$ cat src/rtl/apb_master.sv
// APB master bridging a valid/ready request channel to a single APB transfer.
// Optional ACCESS-phase timeout is compiled in with APB_MASTER_TIMEOUT_EN.
module apb_master #(
    parameter int unsigned TIMEOUT_CYCLES = 16
) (
    input  logic        clk_i,
    input  logic        rst_i,
    input  logic        req_valid_i,
    output logic        req_ready_o,
    input  logic [31:0] req_addr_i,
    input  logic        req_write_i,
    input  logic [31:0] req_wdata_i,
    output logic        rsp_valid_o,
    input  logic        rsp_ready_i,
    output logic [31:0] rsp_rdata_o,
    output logic        rsp_err_o,
    output logic        psel_o,
    output logic        penable_o,
    output logic        pwrite_o,
    output logic [31:0] paddr_o,
    output logic [31:0] pwdata_o,
    input  logic [31:0] prdata_i,
    input  logic        pready_i,
    input  logic        pslverr_i
);

    localparam logic [1:0] ST_IDLE   = 2'd0;
    localparam logic [1:0] ST_SETUP  = 2'd1;
    localparam logic [1:0] ST_ACCESS = 2'd2;
    localparam logic [1:0] ST_RESP   = 2'd3;

    if ((TIMEOUT_CYCLES < 1) || (TIMEOUT_CYCLES > 255)) begin : g_bad_timeout
        $error("apb_master: TIMEOUT_CYCLES must be within 1..255");
    end

    logic [1:0]  state_q, state_d;
    logic        req_ready_q, req_ready_d;
    logic        psel_q, psel_d;
    logic        penable_q, penable_d;
    logic        pwrite_q, pwrite_d;
    logic [31:0] paddr_q, paddr_d;
    logic [31:0] pwdata_q, pwdata_d;
    logic        rsp_valid_q, rsp_valid_d;
    logic [31:0] rsp_rdata_q, rsp_rdata_d;
    logic        rsp_err_q, rsp_err_d;

`ifdef APB_MASTER_TIMEOUT_EN
    localparam int unsigned CNT_W = 8;
    logic [CNT_W-1:0] cnt_q, cnt_d;
`endif

    // Next-state and registered-output computation
    always_comb begin
        state_d     = state_q;
        pwrite_d    = pwrite_q;
        paddr_d     = paddr_q;
        pwdata_d    = pwdata_q;
        rsp_rdata_d = rsp_rdata_q;
        rsp_err_d   = rsp_err_q;
`ifdef APB_MASTER_TIMEOUT_EN
        cnt_d       = cnt_q;
`endif
        case (state_q)
            ST_IDLE: begin
                if (req_valid_i) begin
                    state_d  = ST_SETUP;
                    pwrite_d = req_write_i;
                    paddr_d  = req_addr_i;
                    pwdata_d = req_wdata_i;
                end
            end
            ST_SETUP: begin
                state_d = ST_ACCESS;
`ifdef APB_MASTER_TIMEOUT_EN
                cnt_d   = CNT_W'(1);
`endif
            end
            ST_ACCESS: begin
                if (pready_i) begin
                    state_d     = ST_RESP;
                    rsp_err_d   = pslverr_i;
                    rsp_rdata_d = pwrite_q ? 32'h0 : prdata_i;
                end
`ifdef APB_MASTER_TIMEOUT_EN
                // Terminal count without pready aborts with an error response
                else if (cnt_q == CNT_W'(TIMEOUT_CYCLES)) begin
                    state_d     = ST_RESP;
                    rsp_err_d   = 1'b1;
                    rsp_rdata_d = 32'h0;
                end else begin
                    cnt_d = cnt_q + CNT_W'(1);
                end
`endif
            end
            default: begin
                if (rsp_ready_i) begin
                    state_d = ST_IDLE;
                end
            end
        endcase

        // Control outputs are registered copies of the next-state decode
        req_ready_d = (state_d == ST_IDLE);
        psel_d      = (state_d == ST_SETUP) || (state_d == ST_ACCESS);
        penable_d   = (state_d == ST_ACCESS);
        rsp_valid_d = (state_d == ST_RESP);
    end

    always_ff @(posedge clk_i) begin
        if (rst_i) begin
            state_q     <= ST_IDLE;
            req_ready_q <= 1'b1;
            psel_q      <= 1'b0;
            penable_q   <= 1'b0;
            pwrite_q    <= 1'b0;
            paddr_q     <= 32'h0;
            pwdata_q    <= 32'h0;
            rsp_valid_q <= 1'b0;
            rsp_rdata_q <= 32'h0;
            rsp_err_q   <= 1'b0;
        end else begin
            state_q     <= state_d;
            req_ready_q <= req_ready_d;
            psel_q      <= psel_d;
            penable_q   <= penable_d;
            pwrite_q    <= pwrite_d;
            paddr_q     <= paddr_d;
            pwdata_q    <= pwdata_d;
            rsp_valid_q <= rsp_valid_d;
            rsp_rdata_q <= rsp_rdata_d;
            rsp_err_q   <= rsp_err_d;
        end
    end

`ifdef APB_MASTER_TIMEOUT_EN
    always_ff @(posedge clk_i) begin
        if (rst_i) begin
            cnt_q <= '0;
        end else begin
            cnt_q <= cnt_d;
        end
    end
`endif

    assign req_ready_o = req_ready_q;
    assign psel_o      = psel_q;
    assign penable_o   = penable_q;
    assign pwrite_o    = pwrite_q;
    assign paddr_o     = paddr_q;
    assign pwdata_o    = pwdata_q;
    assign rsp_valid_o = rsp_valid_q;
    assign rsp_rdata_o = rsp_rdata_q;
    assign rsp_err_o   = rsp_err_q;

endmodule

$ cat config.mk
export PLATFORM = ihp-sg13g2
export DESIGN_NAME = apb_master
export DESIGN_NICKNAME = d
export VERILOG_FILES = /design/src/rtl/apb_master.sv
export SDC_FILE = /design/constraint.sdc
export NUM_CORES = 1
export LEC_CHECK = 0
export BUFFER_PORTS_ARGS = -buffer_cell sg13g2_buf_1
export CORE_MARGIN = 20
export CORE_UTILIZATION = 55
export DETAILED_ROUTE_END_ITERATION = 7
export MAX_ROUTING_LAYER = Metal4
export PLACE_DENSITY_LB_ADDON = 0.15
export SETUP_SLACK_MARGIN = 0.05
export SLEW_MARGIN = 40
export SYNTH_ARGS = -nofsm -noshare
export SYNTH_HDL_FRONTEND = slang
export SYNTH_SLANG_ARGS = --single-unit
$ cat constraint.sdc
create_clock -name clk_i -period 3.3 [get_ports clk_i]
set_clock_uncertainty 0.2 [all_clocks]
set_input_delay 0.495 -clock clk_i [delete_from_list [all_inputs] [get_ports clk_i]]
set_output_delay 0.495 -clock clk_i [all_outputs]
set_load 0.05 [all_outputs]
Yosys cells after proc, flatten, opt, wreduce, memory -nomap -nowiden --
Cells that the tools add are included.
Cells by class: divide/modulo/power cells 0, equality and inequality tests 5, $lt $le $gt $ge 0, multipliers 0, multiplexer cells 5, shift operators 0, add/sub/neg operators 0, bitwise logic cells 0, reductions and logical operators 5
Operator list (count):
- $mux 32 | 1
- $eq 2x2->1 const B | 3
- $mux 2 | 3
- $pmux 2 s3 | 1
- $eq 2x1->1 const B | 2
- $logic_not 2->1 | 2
- $reduce_and 2->1 | 2
- $logic_or 1x1->1 | 1
Storage, ports and cells: bits in latches 0, memory bits (read-only) 0, word-level logic and storage cells 25, bits in registers 104, memory bits (writable) 0, output and inout bits 102, memories kept 0, bits of input ports 103

Longest topological paths before layout --
Gate-level depths: netlist of the first run.
word-level depth 4, depth in mapped cells 7, mapped depth without buffers 3

Least setup slack after synthesis of the first run --
No wires, ideal clock.
kind input to register, start input rst_i, end register paddr_q[17] (netlist: paddr_o[17]), setup time 0.123 ns, setup slack 2.006 ns, arrival 0.971 ns, buffers on the path 3, stages on the path 5, cell sequence buf_2 > buf_8 > buf_1 > nor2b_1 > mux2_2
RTL lines:
- start: declaration | RTL line 7 | input logic rst_i,
- end signal: assignment | RTL line 127 | paddr_q <= paddr_d;
- end: declaration | RTL line 41 | logic [31:0] paddr_q, paddr_d;

Worst setup path after layout of the first run --
start register state_q[0], end register pwdata_q[19] (netlist: pwdata_o[19])
Between the ends: cells in the longest elaborated chain, start to end 2
RTL lines:
- start: declaration | RTL line 36 | logic [1:0] state_q, state_d;
- start signal: assignment | RTL line 122 | state_q <= state_d;
- $logic_not 2->1 | RTL line 63 | case (state_q)
- $reduce_and 2->1 (no source line)
- end signal: assignment | RTL line 128 | pwdata_q <= pwdata_d;
- end: declaration | RTL line 42 | logic [31:0] pwdata_q, pwdata_d;
Every way passes these cells. A chain may end at the register's enable or synchronous reset.

==> results of run 1 <==
metrics by stage:
| step | instances | cell area (um2) | hold WS (ns) |
|---|---|---|---|
| after floorplan | 595 | 10300 | 0.167 |
| after global placement | 810 | 11400 | 0.0794 |
| after detailed placement | 810 | 11400 | 0.0862 |
| after CTS | 835 | 11900 | 0.0964 |
| after global routing | 835 | 11900 | 0.104 |
| final | 835 | 11900 | 0.0953 |
power groups by stage:
stage,registers (W),clock network [W],logic [W]
floorplan,0.00196,0,0.000239
global placement,0.00184,0,0.000410
detailed placement,0.00184,0,0.000416
CTS,0.00183,0.000691,0.000419
global route,0.00183,0.000733,0.000447
finish,0.00183,0.000673,0.000417
layout by cell type, fill, tap and decap left out, types with 2 or more instances in the layout:
cell type and count:
buf_1 256, nor2b_1 163, dfrbpq_1 104, tiehi 104, mux2_1 62, nand2b_1 35, nand2_1 34, a21oi_1 34
buf_8 16, inv_1 9, mux2_2 6, nand3b_1 2, nor2_1 2, nor3_1 2
worst min-delay path, delay by kind of cell (launching register included):
| family | cells | cell delay (ns) |
|---|---|---|
| and+or+nand+nor | 1 | 0.04 |
| AOI/OAI and AO/OA | 1 | 0.05 |
| DFF | 1 | 0.18 |
kinds of logic after synthesis:
| group | count (synthesis) | synth area share [%] |
|---|---|---|
| AOI/OAI and AO/OA | 35 | 3.33 |
| DFF | 104 | 53.4 |
| and+or+nand+nor | 242 | 22.4 |
| muxes | 68 | 13.0 |
| buffers and inverters | 42 | 7.76 |
| other | 1 | 0.0760 |
state kept, by name, summed over array words and instances (netlist names):
name and count:
penable_o 1, rsp_valid_o 1, rsp_err_o 1, req_ready_o 1, state_q 2, rsp_rdata_o 32, pwdata_o 32, pwrite_o 1
paddr_o 32, psel_o 1
worst max-delay path by stage:
stage | to | slack [ns] | cells past startpoint
2_1_floorplan | paddr_o[17] | 2.01 | 5
3_3_place_gp | pwdata_o[13] | 1.39 | 6
3_5_place_dp | pwdata_o[19] | 1.36 | 6
4_1_cts | pwdata_o[19] | 1.64 | 6
5_1_grt | rsp_rdata_o[1] | 1.55 | 7
6_report | pwdata_o[19] | 1.65 | 6
cell type report:
type,instances,area share [%]
Multi-Input combinational cell,345,31.2
Tie cell,104,6.37
Timing Repair Buffer,256,15.7
Inverter,1,0.0459
Clock inverter,8,0.367
Clock buffer,17,3.31
Sequential cell,104,43.0
layer usage:
| metal | global-route usage (%) | up-vias | part of all wire, % |
|---|---|---|---|
| Metal1 | - | 2230 | - |
| Metal2 | 21.5 | 1726 | 54 |
| Metal3 | 14.2 | 20 | 46 |
| Metal4 | 0 | 0 | 0.67 |
| Metal5 | - | - | 0 |
==> metrics.txt, run 1 <==
outcome=complete, but fails checks; failing checks=fanout limit; TAP cells=0; TritonCTS Sinks=104; Synth top area share=53.4%; top cells by count, synth=nor2b_1, dfrbpq_1, mux2_1; I/O Pins=205; largest net degree at the start of global routing=17; #FFs+latches synth=104; share of post-route cells with drive strength above 1=2.99%; H-tree levels=4; RR Endpoint=pwdata_o[19]; Hold Path Stages=2; CP endpoint kind=register; Req. time, crit path=3.32 ns; setup ws final=1.65 ns; Core Rows=34; Psw=0.000575 W; Metal3 WL post-DR=~8900 um; pins over their fanout limit=1; via count=about 4000; Slew HR=90.0%; vias in the first global route=4331; min-delay worst type=reg2reg; most numerous cell in the Yosys netlist=nor2b_1; crit-path leading delay family=buffers and inverters; Layout fillers=834; Clock power frac=23.1%; crit path cell chain=nor2_2, and2_2, buf_1, buf_1, buf_1, mux2_1; die footprint=0.0295 mm2; Sw Ratio=about a fifth; total power=0.00292 W; Comb pwr share=approximately 14%; Multi-input gate area=0.00370 mm2; initial antenna violation count=0; Synth area leader=dfrbpq_1; Routed Metal4 length=between 100 and 150 um; Final Setup Violations=0; Avg Inst Size Synth=19.4 um2; Main synth FF type=dfrbpq_1; crit-path max cell delay=~0.25 ns; post-place setup slack=between 1 and 1.5 ns; Final #Nets=between 900 and 1000; GP Congestion=0.698; Root Driver=buf_4; Worst R2R Start=state_q[0]; most used cell, CP=buf_1; n_diodes=0; launching element of the worst setup path=state_q[0]; total CTS buffers=17; worst hold start=rsp_rdata_o[24]; post-route ant nets=0; Internal=0.00234 W; setup slack, reg-to-reg=1.65 ns; worst reg2reg path depth=6; DRT iter0 DRCs=101; CP startpoint kind=register; Finished Core Util=70.1%; first-pass GRT wire length=28700 um; Final Critical Period=1.65 ns; hold worst-path end=rsp_rdata_o[24]; WP data arrival=1.67 ns; fmax=607 MHz; Seq/Total Area, Yosys=53.4%; Slew @ Worst Pin=0.250 ns; First-pass DRT Iterations=4; worst skew pair latency=0.33 ns; top cells by area, synth=dfrbpq_1, nor2b_1, mux2_1; Global Route Usage Sum=12.1%; post-route clock period utilization=50.0%; Reg area=0.00509 mm2; Max FO, Critical Path=8; mean routed wirelength per cell=between 20 and 25 um; Crit-path slowest cell=buf_1; unique cell type count in the Yosys netlist=22; RSZ-0062 raised after global routing=no; Clock transition at path regs=0.04 ns; CP Class=reg2reg; Die X=172 um; DP HPWL=around 16000 um; Residual DRC=0; area grow syn2layout=24.2%; Metal2 wire length=around 10000 um; setup tns final=0 ns; P_leak=around 370 nW; Reg power frac=62.6%; yosys synthesis warning count=1; CTS max path bufs=2; final hold vios=0; Syn Inst Count=492; Post-CTS Hold Buffers=0; core region area=between 0.015 and 0.02 mm2; Initial Util=a little under three fifths; total grt overflow=0; final wirelength=19400 um; TritonCTS clock tree=done; max cap viols=0; Max Slew Vio Count=0; die height=172 um; post_cts resized=0; Port Buf Inserts=204; Buf/Inv on CP=3; pwr dens=about 250 mW/mm2; VDD IR max=just under 4000 uV; area of the mapped netlist=0.00955 mm2; postcts setup bufs=0; number of vias per cell=approximately 4.8
Power figures use the tool's default switching activity.
==> run 2: changes to the inputs <==
--- a/config.mk
+++ b/config.mk
@@ -7,7 +7,7 @@
 export LEC_CHECK = 0
 export BUFFER_PORTS_ARGS = -buffer_cell sg13g2_buf_1
 export CORE_MARGIN = 20
-export CORE_UTILIZATION = 55
+export CORE_UTILIZATION = 51
 export DETAILED_ROUTE_END_ITERATION = 7
 export MAX_ROUTING_LAYER = Metal4
 export PLACE_DENSITY_LB_ADDON = 0.15
==> constraint.sdc (replaced) <==
create_clock -name clk_i -period 1.6 [get_ports clk_i]
set_clock_uncertainty 0.2 [all_clocks]
set_input_delay 0.24 -clock clk_i [delete_from_list [all_inputs] [get_ports clk_i]]
set_output_delay 0.24 -clock clk_i [all_outputs]
set_load 0.05 [all_outputs]
==> run 2 against run 1 <==
  * The run still ends with fanout limit unresolved
  * Critical path depth is 2 higher
  * Largest power group unchanged
  * Worst setup slack got worse by 1.4 ns
  * First-iteration DRC count rose by 89%
  * Combinational power grew 150%
  * Utilization is 5.5 points higher
  * Die area is 6.0% higher
  * Critical path type is now in2reg
  * Sequential power increased by 110%
  * Register-to-register slack got worse by 1.3 ns
  * Non-clock buffer count rose by 115
  * Sequential share of layout area decreased by 5.6 points
  * Highest routed layer unchanged
  * Via count up 15%
  * Count of clock-buffer cells in the layout unchanged
==> metrics.txt, run 2 (synthesis results as in run 1) <==
Initial Util=52.9% (-3.5 points); final wirelength=22300 um (+15%); Req. time, crit path=1.61 ns (-1.71 ns); initial antenna violation count=0 (unchanged); vias in the first global route=4963 (+15%); hold worst-path end=rsp_rdata_o[13]; P_leak=380 nW (+1.9%); Clock power frac=22.4% (-0.7 points); Slew @ Worst Pin=0.257 ns (+0.00690 ns); Max FO, Critical Path=8 (unchanged); Final Critical Period=1.34 ns; Root Driver=buf_4; Port Buf Inserts=204 (unchanged); fmax=745 MHz; pwr dens=455 mW/mm2 (+85%); worst reg2reg path depth=4 (-2); Global Route Usage Sum=13.5% (+1.4 points); post-route clock period utilization=~84%; largest net degree at the start of global routing=17 (unchanged); TritonCTS clock tree=done; Comb pwr share=16.8% (+2.5 points); RSZ-0062 raised after global routing=no; Clock transition at path regs=0.04 ns (about the same); Final #Nets=1047 (+12%); n_diodes=0 (unchanged); setup ws final=0.258 ns (-1.39 ns); mean routed wirelength per cell=23.5 um (+1.4%); total grt overflow=0 (unchanged); Internal=0.00497 W (+110%); area grow syn2layout=42.8%; CTS max path bufs=2 (unchanged); Residual DRC=0 (unchanged); DP HPWL=16200 um (-0.50%); total power=0.00620 W (+110%); post-route ant nets=0 (unchanged); worst skew pair latency=0.33 ns (about the same); Max Slew Vio Count=0 (unchanged); setup tns final=0 ns (unchanged); Core Rows=35 (+2.9%); H-tree levels=4 (unchanged); TritonCTS Sinks=104 (unchanged); core region area=0.0180 mm2 (+6.7%); CP Class=in2reg; hold_ws=0.0935 ns (-0.00176 ns); GP Congestion=0.732 (+4.8%); worst hold start=rsp_rdata_o[13]; VDD IR max=5200 uV (+32%); Slew HR=89.8% (-0.28 points); Die X=177 um (+3.0%); first-pass GRT wire length=34400 um (+20%); Psw=0.00123 W (+110%); DRT iter0 DRCs=191 (+89%); Layout fillers=749 (-10%); First-pass DRT Iterations=4 (unchanged); Multi-input gate area=0.00370 mm2 (unchanged); failing checks=fanout limit; TAP cells=0 (unchanged); final hold vios=0 (unchanged); outcome=complete, but fails checks; min-delay worst type=reg2reg; CP startpoint kind=input port; WP data arrival=1.35 ns (-0.32 ns); total CTS buffers=17 (unchanged); max cap viols=0 (unchanged); Final Setup Violations=0 (unchanged); Reg area=0.00509 mm2 (unchanged); pins over their fanout limit=1 (unchanged); Sw Ratio=19.8% (+0.055 points); die footprint=0.0313 mm2 (+6.0%); setup slack, reg-to-reg=0.34 ns (-1.31 ns); number of vias per cell=4.80 (+0.72%); RR Endpoint=rsp_valid_o; share of post-route cells with drive strength above 1=3.79% (+0.80 points); Worst R2R Start=state_q[0]; Reg power frac=60.7% (-1.9 points); I/O Pins=205 (unchanged); post-place setup slack=0.288 ns (-1.07 ns); CP endpoint kind=register; Hold Path Stages=2 (unchanged); via count=4556 (+15%); die height=177 um (+3.0%); commonest cells after routing, fill and taps aside=buf_1, nor2b_1, dfrbpq_1, tiehi, dlygate4sd3_1; most common cell after layout, fill and taps aside=buf_1
-- run 2: worst max-delay path by stage --
stage | start | end | slack, ns | cells past startpoint
detailed placement | pready_i | rsp_rdata_o[5] | 0.29 | 7
CTS | pready_i | rsp_rdata_o[5] | 0.27 | 8
finish | pready_i | rsp_rdata_o[4] | 0.26 | 8
global route | pready_i | rsp_rdata_o[23] | 0.20 | 8
floorplan | state_q[0] | paddr_o[0] | 0.45 | 7
global placement | rst_i | pwdata_o[1] | 0.31 | 6
-- run 2: power groups by stage --
| stage | combinational (W) | clock, W | sequential, W |
|---|---|---|---|
| global route | 0.00111 | 0.00151 | 0.00377 |
| detailed placement | 0.000871 | 0 | 0.00380 |
| CTS | 0.00103 | 0.00143 | 0.00376 |
| global placement | 0.000860 | 0 | 0.00380 |
| floorplan | 0.000493 | 0 | 0.00404 |
| finish | 0.00104 | 0.00139 | 0.00376 |
-- run 2: layer usage --
layer   track usage (%)  up-vias  wire length [um]
Metal4            0.234        0               352
Metal5                -        -                 0
Metal2             25.1     2027             12300
Metal1                -     2460                 -
Metal3             14.8       69              9640
-- run 2: worst max-delay path, stage by stage --
cell           delay [ns]
dlygate4sd3_1        0.35
buf_1                0.10
nand3b_1             0.09
buf_2                0.11
buf_2                0.12
buf_1                0.14
nand2b_1             0.11
a21oi_1              0.08
-- run 2: layout make-up --
class	instances	area share [%]
Clock buffer	17	2.88
Sequential cell	104	37.4
Tie cell	104	5.54
Clock inverter	8	0.319
Multi-Input combinational cell	345	27.2
Inverter	1	0.0399
Timing Repair Buffer	371	26.7
-- run 2: through the flow --
step | utilization [%] | instance area, um2 | instances
after CTS | 75.6 | 13600 | 950
final | 75.6 | 13600 | 950
after floorplan | - | 10300 | 595
after detailed placement | 63.9 | 11500 | 823
after global placement | 63.9 | 11500 | 823
after global routing | 75.6 | 13600 | 950
-- run 2: what timing repair did --
| item | CTS | global route |
|---|---|---|
| hold buffers | 102 | 0 |
| endpoints found under the setup margin | 0 | 0 |
| setup buffers | 0 | 0 |
| resized for setup | 0 | 0 |
| hold endpoints to repair | 102 | 0 |
==> run 3: changes to the inputs <==
--- a/config.mk
+++ b/config.mk
@@ -7,7 +7,7 @@
 export LEC_CHECK = 0
 export BUFFER_PORTS_ARGS = -buffer_cell sg13g2_buf_1
 export CORE_MARGIN = 20
-export CORE_UTILIZATION = 51
+export CORE_UTILIZATION = 46
 export DETAILED_ROUTE_END_ITERATION = 7
 export MAX_ROUTING_LAYER = Metal4
 export PLACE_DENSITY_LB_ADDON = 0.15
==> constraint.sdc (replaced) <==
create_clock -name clk_i -period 1.2 [get_ports clk_i]
set_clock_uncertainty 0.2 [all_clocks]
set_input_delay 0.18 -clock clk_i [delete_from_list [all_inputs] [get_ports clk_i]]
set_output_delay 0.18 -clock clk_i [all_outputs]
set_load 0.05 [all_outputs]
==> run 3 against run 2 <==
  * The flow still finishes with violations (fanout limit)
  * Combinational power rose by 45%
  * Non-clock buffer count rose by 15
  * Sequential share of layout area fell by 2.2 points
  * Clock power rose by 120%
  * Sequential cell count did not move
  * Via count fell by 0.50%
  * Count of clock-buffer cells in the layout did not move
  * Design area rose by 6.5%
  * Cell count rose by 1.6%
  * Critical path type is now reg2reg
==> metrics.txt, run 3 (synthesis results as in run 1) <==
min-delay worst type=in2reg; setup tns final=0 ns (unchanged); TAP cells=0 (unchanged); Core Rows=37 (+5.7%); worst reg2reg path depth=6 (+2); Slew @ Worst Pin=0.260 ns (+0.00364 ns); DP HPWL=16500 um (+1.8%); Clock power frac=31.7% (+9.3 points); hold_ws=0.0673 ns (-0.0262 ns); commonest cells after routing, fill and taps aside=buf_1, nor2b_1, tiehi; total grt overflow=0 (unchanged); Max FO, Critical Path=8 (unchanged); largest net degree at the start of global routing=17 (unchanged); Worst R2R Start=state_q[0]; Placed Cells=830 (+0.85%); GP Congestion=0.743 (+1.5%); CTS max path bufs=2 (unchanged); RSZ-0062 raised after global routing=yes; total CTS buffers=17 (unchanged); Comb pwr share=15.7% (-1.1 points); pins over their fanout limit=1 (unchanged); vias in the first global route=4944 (-0.38%); first-pass GRT wire length=34500 um (+0.19%); Req. time, crit path=1.16 ns (-0.45 ns); Clock transition at path regs=0.03 ns (about the same); P_leak=470 nW (+23%); fmax=868 MHz; Final Setup Violations=0 (unchanged); Reg power frac=52.5% (-8.2 points); most common cell after layout, fill and taps aside=buf_1; area grow syn2layout=52.0%; gr busiest metal=Metal2; Die X=184 um (+4.1%); worst hold start=rst_i; GR Util Metal4=0% (-0.23 points); outcome=complete, but fails checks; Root Driver=buf_8; Residual DRC=0 (unchanged); Hold Path Stages=4 (+2); Final #Nets=1062 (+1.4%); share of post-route cells with drive strength above 1=7.46% (+3.7 points); CP startpoint kind=register; Layout fillers=886 (+18%); First-pass DRT Iterations=4 (unchanged); launching element of the worst setup path=state_q[0]; die height=184 um (+4.1%); mean routed wirelength per cell=23.7 um (+0.85%); H-tree levels=4 (unchanged); Sw Ratio=19.3% (-0.50 points); Metal2 Usage GRT=23.7% (-1.5 points); TritonCTS clock tree=done; max cap viols=0 (unchanged); post-route clock period utilization=between 90% and 100%; I/O Pins=205 (unchanged); Finished Layout Cells=965 (+1.6%); post-route ant nets=0 (unchanged); Initial Util=47.6% (-5.4 points); Port Buf Inserts=204 (unchanged); Final Critical Period=~1.2 ns; n_diodes=0 (unchanged); worst skew pair latency=0.29 ns (-0.04 ns); pwr dens=659 mW/mm2 (+45%); die footprint=0.0339 mm2 (+8.4%); VDD IR max=16300 uV (+210%); core region area=0.0201 mm2 (+11%); number of vias per cell=4.70 (-2.1%); Slew HR=89.6% (-0.15 points); via count=4533 (-0.50%); initial antenna violation count=0 (unchanged); Max Slew Vio Count=0 (unchanged); final wirelength=22900 um (+2.4%); Psw=0.00185 W (+51%); CP endpoint kind=register; final hold vios=0 (unchanged); TritonCTS Sinks=104 (unchanged); routing usage on Metal3=13.5% (-1.2 points); DRT iter0 DRCs=231 (+21%); Global Route Usage Sum=12.5% (-1.0 points); total power=0.00957 W (+54%); failing checks=fanout limit; WP data arrival=1.11 ns (-0.24 ns); CP Class=reg2reg; Internal=0.00773 W (+55%)
==> run 3: path summary, 6_finish.rpt <==
check,to,slack (ns)
worst max-delay path,rsp_rdata_o[29],0.05
worst min-delay path,pwdata_o[3],0.07
worst max register to register,rsp_rdata_o[29],0.05
worst min register to register,rsp_rdata_o[18],0.09
==> run 3: timing repair <==
| action | in CTS | in global routing |
|---|---|---|
| hold buffers | 101 | 0 |
| pin swaps | 1 | 5 |
| endpoints found under the hold margin | 103 | 0 |
| resized for setup | 5 | 15 |
| endpoints found under the setup margin | 22 | 66 |
| setup buffers | 1 | 8 |
==> run 3: per-layer routing <==
metal / part of all wire, % / up-vias / routed length [um]
Metal5: 0 / - / 0
Metal4: 1.4 / 0 / 309
Metal3: 42 / 45 / 9590
Metal2: 57 / 1998 / 13000
Metal1: - / 2490 / -
==> run 3: final cells by class <==
cell class | count | area [um2] | share of cell area (%)
Sequential cell | 104 | 5100 | 35.1
Clock inverter | 8 | 43.5 | 0.300
Inverter | 1 | 5.44 | 0.0375
Timing Repair Buffer | 386 | 4140 | 28.5
Clock buffer | 17 | 749 | 5.16
Tie cell | 104 | 755 | 5.20
Multi-Input combinational cell | 345 | 3720 | 25.6
==> run 3: critical path: stages (launching register included) <==
cell	delay, ns
dfrbpq_2	0.19
nand3b_1	0.13
buf_4	0.11
buf_1	0.09
buf_4	0.10
nand2b_2	0.12
a21oi_2	0.09
==> run 3: per-stage QoR <==
step	worst slack (ns)	utilization, %	cell area, um2
after floorplan	0.0576	-	10300
after global placement	0.0524	59.2	11900
after detailed placement	0.000770	59.3	11900
after CTS	0.0345	71.6	14400
after global routing	0.00543	72.3	14500
final	0.0481	72.3	14500
==> run 3: power by group through the flow <==
stage / sequential [W] / clock (W) / combinational, W
2_1_floorplan: 0.00539 / 0 / 0.000657
3_3_place_gp: 0.00506 / 0 / 0.00123
3_5_place_dp: 0.00507 / 0 / 0.00125
4_1_cts: 0.00503 / 0.00308 / 0.00146
5_1_grt: 0.00505 / 0.00319 / 0.00160
6_report: 0.00503 / 0.00304 / 0.00151
